## src/rtl/mips_pkg.sv

```systemverilog
// Shared types for the memory-access stage: access-size encodings, FSM states
// and the registered MEM/WB bundle.
package mips_pkg;

   localparam int DW = 32;

   localparam logic [1:0] SZ_BYTE = 2'b00;
   localparam logic [1:0] SZ_HALF = 2'b01;
   localparam logic [1:0] SZ_WORD = 2'b10;

   typedef enum logic {
      ST_IDLE = 1'b0,
      ST_BUSY = 1'b1
   } mau_state_e;

   typedef struct packed {
      logic          valid;
      logic [DW-1:0] mem_data;
      logic [DW-1:0] alu_data;
      logic          mem2reg;
      logic          regwrite;
   } wb_bundle_t;

endpackage

```

## src/rtl/mem_lane_align.sv

```systemverilog
// Byte-lane steering for sub-word accesses: byte enables, replicated store
// data, extended load data and alignment check.
module mem_lane_align
   import mips_pkg::*;
(
   input  logic [1:0]    i_size,
   input  logic [1:0]    i_lane,
   input  logic          i_unsigned,
   input  logic [DW-1:0] i_wdata,
   input  logic [DW-1:0] i_rdata,
   output logic [3:0]    o_be,
   output logic [DW-1:0] o_wdata,
   output logic [DW-1:0] o_ldata,
   output logic          o_misalign
);

   logic [7:0]  byte_sel;
   logic [15:0] half_sel;

   assign byte_sel = i_rdata[{i_lane, 3'b000} +: 8];
   assign half_sel = i_rdata[{i_lane[1], 4'b0000} +: 16];

   always_comb begin
      o_be       = 4'b1111;
      o_wdata    = i_wdata;
      o_ldata    = i_rdata;
      o_misalign = |i_lane;
      case (i_size)
         SZ_BYTE: begin
            o_be       = 4'b0001 << i_lane;
            o_wdata    = {4{i_wdata[7:0]}};
            o_ldata    = i_unsigned ? {24'h0, byte_sel} : {{24{byte_sel[7]}}, byte_sel};
            o_misalign = 1'b0;
         end
         SZ_HALF: begin
            o_be       = i_lane[1] ? 4'b1100 : 4'b0011;
            o_wdata    = {2{i_wdata[15:0]}};
            o_ldata    = i_unsigned ? {16'h0, half_sel} : {{16{half_sel[15]}}, half_sel};
            o_misalign = i_lane[0];
         end
         default: ;
      endcase
   end

endmodule

```

## src/rtl/mem_access_unit.sv

```systemverilog
// Registered memory-access stage between EX/MEM and WB with a req/ack data
// bus, stall, timeout, misalignment trap and beq/bne resolution.
//
// state   | meaning
// --------+-------------------------------------------------------------
// ST_IDLE | no access in flight; non-mem ops pass straight to WB
// ST_BUSY | request on the bus from latched values, waiting for ack
module mem_access_unit
   import mips_pkg::*;
#(
   parameter int ADDR_W     = 32,
   parameter int REG_ADDR_W = 5,
   parameter int MAX_WAIT   = 15
) (
   input  logic                  clk,
   input  logic                  nrst,
   input  logic                  i_valid,
   input  logic                  i_MemRead,
   input  logic                  i_MemWrite,
   input  logic [1:0]            i_Size,
   input  logic                  i_Unsigned,
   input  logic                  i_Branch,
   input  logic                  i_BranchNe,
   input  logic                  i_Zero,
   input  logic [ADDR_W-1:0]     i_PCBranch,
   input  logic [DW-1:0]         i_ALUOut,
   input  logic [DW-1:0]         i_RTData,
   input  logic                  i_Mem2Reg,
   input  logic                  i_RegWrite,
   input  logic [REG_ADDR_W-1:0] i_RegAddrW,
   output logic                  o_stall,
   output logic                  o_PCSrc,
   output logic [ADDR_W-1:0]     o_PCBranch,
   output logic                  o_req,
   output logic                  o_we,
   output logic [ADDR_W-1:0]     o_addr,
   output logic [DW-1:0]         o_wdata,
   output logic [3:0]            o_be,
   input  logic                  i_ack,
   input  logic [DW-1:0]         i_rdata,
   output logic                  o_wb_valid,
   output logic [DW-1:0]         o_WB_MemData,
   output logic [DW-1:0]         o_WB_ALUData,
   output logic                  o_WB_Mem2Reg,
   output logic                  o_WB_RegWrite,
   output logic [REG_ADDR_W-1:0] o_WB_RegAddrW,
   output logic                  o_misalign,
   output logic                  o_timeout
);

   mau_state_e            state_q, state_d;
   logic [7:0]            cnt_q, cnt_d;
   logic                  req_q, req_d, we_q, we_d;
   logic [ADDR_W-1:0]     addr_q, addr_d;
   logic [DW-1:0]         wdata_q, wdata_d;
   logic [3:0]            be_q, be_d;
   logic [1:0]            size_q, size_d, lane_q, lane_d;
   logic                  uns_q, uns_d;
   logic [DW-1:0]         alu_q, alu_d;
   logic                  m2r_q, m2r_d, rw_q, rw_d;
   logic [REG_ADDR_W-1:0] rad_q, rad_d;
   wb_bundle_t            wb_q, wb_d;
   logic [REG_ADDR_W-1:0] wb_rad_q, wb_rad_d;
   logic                  misalign_q, misalign_d, timeout_q, timeout_d;

   logic                  busy, mem_op;
   logic [1:0]            la_size, la_lane;
   logic                  la_uns, la_misalign;
   logic [3:0]            la_be;
   logic [DW-1:0]         la_wdata, la_ldata;

   assign busy   = (state_q == ST_BUSY);
   assign mem_op = i_valid & (i_MemRead | i_MemWrite);

   // One aligner serves both phases: live inputs at accept, latched ones on ack.
   assign la_size = busy ? size_q : i_Size;
   assign la_lane = busy ? lane_q : i_ALUOut[1:0];
   assign la_uns  = busy ? uns_q  : i_Unsigned;

   mem_lane_align u_align (
      .i_size     (la_size),
      .i_lane     (la_lane),
      .i_unsigned (la_uns),
      .i_wdata    (i_RTData),
      .i_rdata    (i_rdata),
      .o_be       (la_be),
      .o_wdata    (la_wdata),
      .o_ldata    (la_ldata),
      .o_misalign (la_misalign)
   );

   always_comb begin
      state_d    = state_q;
      cnt_d      = cnt_q;
      req_d      = req_q;
      we_d       = we_q;
      addr_d     = addr_q;
      wdata_d    = wdata_q;
      be_d       = be_q;
      size_d     = size_q;
      lane_d     = lane_q;
      uns_d      = uns_q;
      alu_d      = alu_q;
      m2r_d      = m2r_q;
      rw_d       = rw_q;
      rad_d      = rad_q;
      wb_d       = wb_q;
      wb_d.valid = 1'b0;
      wb_rad_d   = wb_rad_q;
      misalign_d = 1'b0;
      timeout_d  = 1'b0;
      o_stall    = 1'b0;

      if (!busy) begin
         if (mem_op) begin
            if (la_misalign) begin
               misalign_d = 1'b1;
            end else begin
               o_stall = 1'b1;
               state_d = ST_BUSY;
               cnt_d   = 8'd1;
               req_d   = 1'b1;
               we_d    = i_MemWrite;
               addr_d  = ADDR_W'(i_ALUOut) & ~ADDR_W'(3);
               wdata_d = la_wdata;
               be_d    = la_be;
               size_d  = i_Size;
               lane_d  = i_ALUOut[1:0];
               uns_d   = i_Unsigned;
               alu_d   = i_ALUOut;
               m2r_d   = i_Mem2Reg;
               rw_d    = i_RegWrite;
               rad_d   = i_RegAddrW;
            end
         end else begin
            wb_d.valid    = i_valid;
            wb_d.mem_data = '0;
            wb_d.alu_data = i_ALUOut;
            wb_d.mem2reg  = i_Mem2Reg;
            wb_d.regwrite = i_RegWrite;
            wb_rad_d      = i_RegAddrW;
         end
      end else begin
         o_stall = ~i_ack;
         // Ack wins over timeout when both land in the same cycle.
         if (i_ack) begin
            wb_d.valid    = 1'b1;
            wb_d.mem_data = la_ldata;
            wb_d.alu_data = alu_q;
            wb_d.mem2reg  = m2r_q;
            wb_d.regwrite = rw_q;
            wb_rad_d      = rad_q;
            state_d       = ST_IDLE;
            cnt_d         = 8'd0;
            req_d         = 1'b0;
            we_d          = 1'b0;
         end else if (cnt_q == 8'(MAX_WAIT)) begin
            timeout_d = 1'b1;
            state_d   = ST_IDLE;
            cnt_d     = 8'd0;
            req_d     = 1'b0;
            we_d      = 1'b0;
         end else begin
            cnt_d = cnt_q + 8'd1;
         end
      end
   end

   always_ff @(posedge clk or negedge nrst) begin
      if (!nrst) begin
         state_q    <= ST_IDLE;
         cnt_q      <= '0;
         req_q      <= 1'b0;
         we_q       <= 1'b0;
         addr_q     <= '0;
         wdata_q    <= '0;
         be_q       <= '0;
         size_q     <= '0;
         lane_q     <= '0;
         uns_q      <= 1'b0;
         alu_q      <= '0;
         m2r_q      <= 1'b0;
         rw_q       <= 1'b0;
         rad_q      <= '0;
         wb_q       <= '0;
         wb_rad_q   <= '0;
         misalign_q <= 1'b0;
         timeout_q  <= 1'b0;
      end else begin
         state_q    <= state_d;
         cnt_q      <= cnt_d;
         req_q      <= req_d;
         we_q       <= we_d;
         addr_q     <= addr_d;
         wdata_q    <= wdata_d;
         be_q       <= be_d;
         size_q     <= size_d;
         lane_q     <= lane_d;
         uns_q      <= uns_d;
         alu_q      <= alu_d;
         m2r_q      <= m2r_d;
         rw_q       <= rw_d;
         rad_q      <= rad_d;
         wb_q       <= wb_d;
         wb_rad_q   <= wb_rad_d;
         misalign_q <= misalign_d;
         timeout_q  <= timeout_d;
      end
   end

   assign o_PCSrc       = i_valid & i_Branch & (i_Zero ^ i_BranchNe);
   assign o_PCBranch    = i_PCBranch;
   assign o_req         = req_q;
   assign o_we          = we_q;
   assign o_addr        = addr_q;
   assign o_wdata       = wdata_q;
   assign o_be          = be_q;
   assign o_wb_valid    = wb_q.valid;
   assign o_WB_MemData  = wb_q.mem_data;
   assign o_WB_ALUData  = wb_q.alu_data;
   assign o_WB_Mem2Reg  = wb_q.mem2reg;
   assign o_WB_RegWrite = wb_q.regwrite;
   assign o_WB_RegAddrW = wb_rad_q;
   assign o_misalign    = misalign_q;
   assign o_timeout     = timeout_q;

endmodule
```

## config.mk

```make
export PLATFORM = ihp-sg13g2
export DESIGN_NAME = mem_access_unit
export DESIGN_NICKNAME = d
export VERILOG_FILES = /design/src/rtl/mips_pkg.sv /design/src/rtl/mem_lane_align.sv /design/src/rtl/mem_access_unit.sv
export SDC_FILE = /design/constraint.sdc
export NUM_CORES = 1
export LEC_CHECK = 0
export ABC_AREA = 1
export BUFFER_PORTS_ARGS = -buffer_cell sg13g2_buf_2
export CORE_MARGIN = 25
export CORE_UTILIZATION = 45
export DETAILED_ROUTE_END_ITERATION = 8
export PLACE_DENSITY = 0.77
export SYNTH_ARGS = -nofsm -noshare
export SYNTH_HDL_FRONTEND = slang
export SYNTH_HIERARCHICAL = 1
export SYNTH_SLANG_ARGS = --single-unit
```

## constraint.sdc

```tcl
create_clock -name clk -period 5.7 [get_ports clk]
set_input_delay 1.14 -clock clk [delete_from_list [all_inputs] [get_ports clk]]
set_output_delay 1.14 -clock clk [all_outputs]
set_load 0.03 [all_outputs]
```

==> metrics.csv, run 1 <==
stage,metric,value,unit
clock_network,H-tree levels,5,
yosys,Avg Synthesized Cell Area,17.0,µm²
drt,1st-iter DRT viols,233,
final_layout,fin cells,1152,
yosys,Post-Synthesis Cell Area,0.0148,mm²
floorplan,die area,0.0535,mm²
clock_network,Max Buffers Root-to-Sink,3,
final_layout,Layout Area Growth over Synthesis,21.8,%
worst_setup_path,Worst Setup End Kind,output port,
sta,Tightest Pin Transition,0.564,ns
sta,final period utilization,60.0,%
drt,via count,6696,
floorplan,Die Ht,231,µm
power_and_ir_drop,switch share,31.4,%
sta,Clock Skews,0.00528,ns
sta,worst setup margin,2.28,ns
yosys,Synth Register Bits,163,
power_and_ir_drop,switching power,1.73,mW
clock_network,clock-pin slew on the worst setup and hold paths,0.03,ns
power_and_ir_drop,final total power,5.51,mW
final_layout,"commonest non-fill, non-tap cells in the layout","258 x buf_2, 163 x dfrbpq_1, 161 x nand2_1",
clock_network,clock root buffer,buf_8,
sta,crit path time final,3.42,ns
floorplan,Initial Utilization,46.1,%
placed_design,gpl congestion,0.600,
clock_network,"Clk Latency, worst-skew pair",0.37,ns
final_layout,Ant. Diodes,0,
outcome,run status,"complete, but fails checks",
sta,setup_tns,0,ns
sta,Final Hold Viols,0,
final_layout,Final Core Density,56.2,%
global_route,number of global-route vias before repair,7099,
sta,FMAX,292,MHz
worst_setup_path,Setup CP Type,input port to output port,
worst_setup_path,Setup crit start kind,input port,
drt,DRT antenna net count,0,
clock_network,hold_buf cts,0,
placed_design,IO buf count,258,
final_layout,final-stage net count,1298,
global_route,pin count of the biggest net entering global routing,17,
sta,unrepaired setup endpoints after global routing,false,
floorplan,row count,47,
sta,# setup viols final,0,
placed_design,placed insts,1100,
drt,max layer used,Metal4,
drt,wl on Metal2,16100,µm
min_path,HP Class,flop to flop,
floorplan,number of top-level pins,325,
power_and_ir_drop,internal power,3.78,mW
placed_design,DPL Wire Length,29000,µm
clock_network,CTS Buf Count,49,
worst_setup_path,Critical Path AT,2.28,ns
drt,Metal4 routed WL,471,µm
power_and_ir_drop,maximum VDD drop,6790,µV
power_and_ir_drop,Logic pwr share,33.4,%
yosys,Cells after Synth,872,
clock_network,clk sinks,163,
final_layout,final instance area,0.0180,mm²
final_layout,layout cell share with drive strength beyond 1,29.0,%
power_and_ir_drop,Lkg Pwr,1010,nW
global_route,Tot GR Track Use,8.63,%
drt,post-DR wirelength/cell,30.6,µm
power_and_ir_drop,sequential share of power,44.6,%
clock_network,CTS tree,done,
final_layout,"commonest non-fill, non-tap cell in the layout",buf_2,
yosys,Syn. warnings,4,
drt,drc violations,0,
sta,WHS,0.286,ns
clock_network,post-cts resize count,0,
worst_setup_path,Critical Path RT,4.56,ns
placed_design,pre-CTS setup slack,2.27,ns
placed_design,"Cell Area, Placed",0.0165,mm²
floorplan,Tapcells,0,
sta,max-fanout violation count,1,
drt,Post-Route WL,35300,µm
sta,relative slew slack,77.5,%
worst_setup_path,critical path peak fanout,7,
yosys,Synth Flop Type,dfrbpq_1,
sta,Pins Over Slew Limit,0,
drt,Metal3 wire len,18700,µm
clock_network,postcts setup bufs,0,
job,Max-Cap Viols,0,
drt,Pre-Repair DR Iteration Count,4,
power_and_ir_drop,clock share of power,22.0,%
global_route,first-pass GRT wire length,52600,µm
drt,routed vias/inst,5.81,
power_and_ir_drop,PD cells,306,mW/mm²
global_route,initial antenna violation count,0,
floorplan,die width,231,µm
floorplan,Core Region,0.0321,mm²
global_route,grt total ovfl,0,
outcome,failing checks,max-fanout violations,
yosys,Netlist cell types,27,
yosys,sequential area share after synthesis,54.0,%
-- worst max-delay path, stage by stage --
cell and delay, ns:
buf_2 0.06, inv_1 0.04, o21ai_1 0.10, buf_1 0.16
inv_1 0.05, nand2_1 0.09, inv_1 0.12, nor2_1 0.07
inv_1 0.06, nand2_2 0.07, nor2_2 0.12, inv_4 0.05
nand2_1 0.03, buf_2 0.12
-- layer usage --
metal | vias to the layer above | GRT usage, %
Metal1 | 3453 | -
Metal2 | 3140 | 18.2
Metal3 | 103 | 16.2
Metal4 | 0 | 0.177
Metal5 | - | 0
-- synthesized netlist by cell type (2+ instances only) --
master    instances  area, µm²
a21o_1            2       25.4
a21oi_1          13        118
a22oi_1          34        369
buf_1            88        639
buf_16            6        272
buf_2             4       36.3
buf_4             9        131
buf_8             7        165
dfrbpq_1        163       7990
inv_1           106        577
inv_2             2       14.5
inv_4             4       43.5
mux2_1           81       1470
nand2_1         161       1170
nand2_2          11        120
nand3_1          46        417
nor2_1           14        102
nor2_2            8       87.1
nor2b_1           4       36.3
nor2b_2           2       25.4
nor3_1            2       18.1
o21ai_1         100        907
-- registers in the layout (all words and copies together) (netlist names) --
register and count:
m2r_q 1, o_wb_valid 1, o_timeout 1, alu_q 31
busy 1, o_we 1, size_q 2, cnt_q 8
o_be 4, o_misalign 1, rw_q 1, o_WB_ALUData 32
o_wdata 32, uns_q 1, rad_q 5, o_WB_RegAddrW 5
o_WB_RegWrite 1, lane_q 1, o_req 1, o_WB_MemData 32
o_WB_Mem2Reg 1
-- path summary, 6_finish.rpt --
| check | startpoint | to | slack, ns | cells past startpoint |
|---|---|---|---|---|
| min in group asynchronous | nrst | o_WB_MemData[12]$_DFFE_PN0P_ | 1.00 | 1 |
| hold / removal | o_req$_DFFE_PN0P_ | o_req$_DFFE_PN0P_ | 0.29 | 2 |
| setup / recovery | i_Size[1] | o_stall | 2.28 | 14 |
| hold reg to reg | o_req$_DFFE_PN0P_ | o_req$_DFFE_PN0P_ | 0.29 | 2 |
| max in group asynchronous | nrst | o_WB_MemData[22]$_DFFE_PN0P_ | 3.50 | 6 |
| setup reg to reg | busy$_DFF_PN0_ | alu_q[23]$_DFFE_PN0P_ | 3.50 | 13 |
-- area by class of cell --
cell class / instances / area [µm²]
clock buffers: 49 / 1500
clock inverters: 3 / 16.3
fillers: 1734 / 14100
inverters: 112 / 635
multi-input cells: 482 / 4910
flip-flops and latches: 163 / 7990
tie cells: 2 / 14.5
repair buffers: 341 / 2940
-- power groups by stage --
| stage | logic [mW] | clock network (mW) | registers [mW] |
|---|---|---|---|
| floorplan | 1.03 | 0 | 2.74 |
| global placement | 1.82 | 0 | 2.46 |
| detailed placement | 1.84 | 0 | 2.47 |
| CTS | 1.85 | 1.22 | 2.46 |
| global route | 1.99 | 1.28 | 2.50 |
| finish | 1.84 | 1.21 | 2.46 |
-- cells by family (layout without fill, tap and decap cells) --
kind of cell	Yosys count	after routing	synth area share, %
XOR/XNOR	1	1	0.0982
buffers and inverters	226	505	12.7
multiplexers	81	81	9.94
AND/OR/NAND/NOR	251	251	13.6
AO/OA/AOI/OAI	149	149	9.60
flip-flops	163	163	54.0
other	1	2	0.0491
(Power assumes the default switching activity.)
==> run 2: changes to the inputs <==
==> constraint.sdc (replaced) <==
create_clock -name clk -period 3.59 [get_ports clk]
set_input_delay 0.718 -clock clk [delete_from_list [all_inputs] [get_ports clk]]
set_output_delay 0.718 -clock clk [all_outputs]
set_load 0.03 [all_outputs]
==> metrics.csv, run 2 (synthesis results as in run 1) <==
stage,metric,value,unit,change
sta,Clock Skews,0.00555,ns,was 0.00528 ns
sta,Pins Over Slew Limit,0,,unchanged
global_route,Tot GR Track Use,8.48,%,was 8.63%
clock_network,H-tree levels,5,,unchanged
final_layout,"commonest non-fill, non-tap cells in the layout","258 x buf_2, 163 x dfrbpq_1, 161 x nand2_1",,unchanged
sta,max-fanout violation count,1,,unchanged
clock_network,Max Buffers Root-to-Sink,3,,unchanged
clock_network,CTS Buf Count,49,,unchanged
worst_setup_path,Critical Path AT,1.85,ns,was 2.28 ns
placed_design,gpl congestion,0.606,,was 0.600
global_route,first-pass GRT wire length,51600,µm,"was 52,600 µm"
job,Max-Cap Viols,0,,unchanged
sta,FMAX,389,MHz,
final_layout,Ant. Diodes,0,,unchanged
floorplan,die width,231,µm,unchanged
global_route,number of global-route vias before repair,7073,,"was 7,099"
drt,Pre-Repair DR Iteration Count,4,,unchanged
final_layout,multi-input logic area,0.00491,mm²,unchanged
global_route,pin count of the biggest net entering global routing,17,,unchanged
sta,Final Hold Viols,0,,unchanged
sta,Tightest Pin Transition,0.567,ns,was 0.564 ns
power_and_ir_drop,final total power,8.73,mW,was 5.51 mW
drt,post-DR wirelength/cell,30.3,µm,was 30.6 µm
sta,# setup viols final,0,,unchanged
floorplan,die area,0.0535,mm²,unchanged
floorplan,row count,47,,unchanged
drt,DRT antenna net count,0,,unchanged
final_layout,register area,0.00799,mm²,unchanged
final_layout,layout cell share with drive strength beyond 1,29.0,%,about the same
placed_design,"Cell Area, Placed",0.0165,mm²,about the same
placed_design,IO buf count,258,,unchanged
final_layout,final instance area,0.0180,mm²,about the same
power_and_ir_drop,maximum VDD drop,9360,µV,was 6790 µV
worst_setup_path,Setup crit start kind,flop,,was input port
drt,Post-Route WL,34800,µm,"was 35,300 µm"
drt,drc violations,0,,unchanged
global_route,initial antenna violation count,0,,unchanged
final_layout,final-stage net count,1296,,"was 1,298"
drt,routed vias/inst,5.83,,was 5.81
clock_network,hold_buf cts,0,,unchanged
worst_setup_path,critical path peak fanout,8,,was 7
final_layout,"commonest non-fill, non-tap cell in the layout",buf_2,,unchanged
clock_network,post-cts resize count,0,,unchanged
clock_network,postcts setup bufs,0,,unchanged
placed_design,DPL Wire Length,28600,µm,"was 29,000 µm"
min_path,HP Class,flop to flop,,unchanged
sta,final period utilization,71.6,%,
floorplan,Core Region,0.0321,mm²,unchanged
worst_setup_path,Worst Setup End Kind,output port,,unchanged
global_route,grt total ovfl,0,,unchanged
clock_network,clk sinks,163,,unchanged
clock_network,clock root buffer,buf_8,,unchanged
drt,via count,6710,,"was 6,696"
final_layout,Layout Area Growth over Synthesis,21.7,%,was 21.8%
sta,relative slew slack,77.4,%,was 77.5%
placed_design,pre-CTS setup slack,0.963,ns,was 2.27 ns
sta,worst setup margin,1.02,ns,was 2.28 ns
floorplan,Initial Utilization,46.1,%,unchanged
worst_setup_path,Critical Path RT,2.87,ns,was 4.56 ns
clock_network,clock-pin slew on the worst setup and hold paths,0.03,ns,about the same
final_layout,fillers,1697,,"was 1,734"
sta,WHS,0.285,ns,was 0.286 ns
outcome,run status,"complete, but fails checks",,unchanged
sta,crit path time final,2.57,ns,
sta,unrepaired setup endpoints after global routing,false,,unchanged
drt,1st-iter DRT viols,309,,was 233
floorplan,Die Ht,231,µm,unchanged
floorplan,Tapcells,0,,unchanged
floorplan,number of top-level pins,325,,unchanged
power_and_ir_drop,PD cells,485,mW/mm²,was 306 mW/mm²
sta,setup_tns,0,ns,unchanged
power_and_ir_drop,Lkg Pwr,1010,nW,about the same
outcome,failing checks,max-fanout violations,,unchanged
clock_network,"Clk Latency, worst-skew pair",0.37,ns,about the same
clock_network,CTS tree,done,,unchanged
worst_setup_path,Setup CP Type,flop to output port,,was input port to output port
[run 2: worst paths after layout]
| kind | startpoint | to | slack, ns | cells past startpoint |
|---|---|---|---|---|
| setup / recovery | busy$_DFF_PN0_ | o_stall | 1.02 | 12 |
| hold / removal | o_WB_MemData[30]$_DFFE_PN0P_ | o_WB_MemData[30]$_DFFE_PN0P_ | 0.29 | 2 |
| setup reg to reg | busy$_DFF_PN0_ | alu_q[27]$_DFFE_PN0P_ | 1.25 | 13 |
| hold reg to reg | o_WB_MemData[30]$_DFFE_PN0P_ | o_WB_MemData[30]$_DFFE_PN0P_ | 0.29 | 2 |
| max in group asynchronous | nrst | o_WB_ALUData[19]$_DFFE_PN0P_ | 2.05 | 5 |
| min in group asynchronous | nrst | o_WB_MemData[10]$_DFFE_PN0P_ | 0.59 | 1 |
[run 2: power by group]
part	internal [mW]	switching, mW
combinational	1.08	1.83
sequential	3.59	0.313
clock	1.32	0.590
[run 2: stage by stage]
step	instances	util [%]
detailed placement	1098	51.4
global route	1150	56.1
finish	1150	56.1
CTS	1150	56.1
floorplan	873	-
global placement	1098	51.4
[run 2: critical path, cell delays in order (launching register included)]
cell      delay, ns
dfrbpq_1       0.27
buf_1          0.21
o21ai_1        0.18
inv_1          0.06
nand2_1        0.09
inv_1          0.12
nor2_1         0.06
inv_1          0.06
nand2_2        0.07
nor2_2         0.16
inv_4          0.06
nand2_1        0.04
buf_2          0.12
[run 2: area by class of cell]
| cell class | instances | area share [%] |
|---|---|---|
| clock buffers | 49 | 8.36 |
| clock inverters | 3 | 0.0907 |
| inverters | 112 | 3.53 |
| multi-input cells | 482 | 27.3 |
| flip-flops and latches | 163 | 44.4 |
| tie cells | 2 | 0.0807 |
| repair buffers | 339 | 16.3 |
[run 2: routing by layer]
layer / up-vias / wire length, µm / share of wire (%) / global-route usage, %
Metal5: - / 0 / 0 / 0
Metal4: 0 / 723 / 2.1 / 0.0241
Metal3: 157 / 18700 / 54 / 16.3
Metal2: 3107 / 15400 / 44 / 17.6
Metal1: 3446 / - / - / -
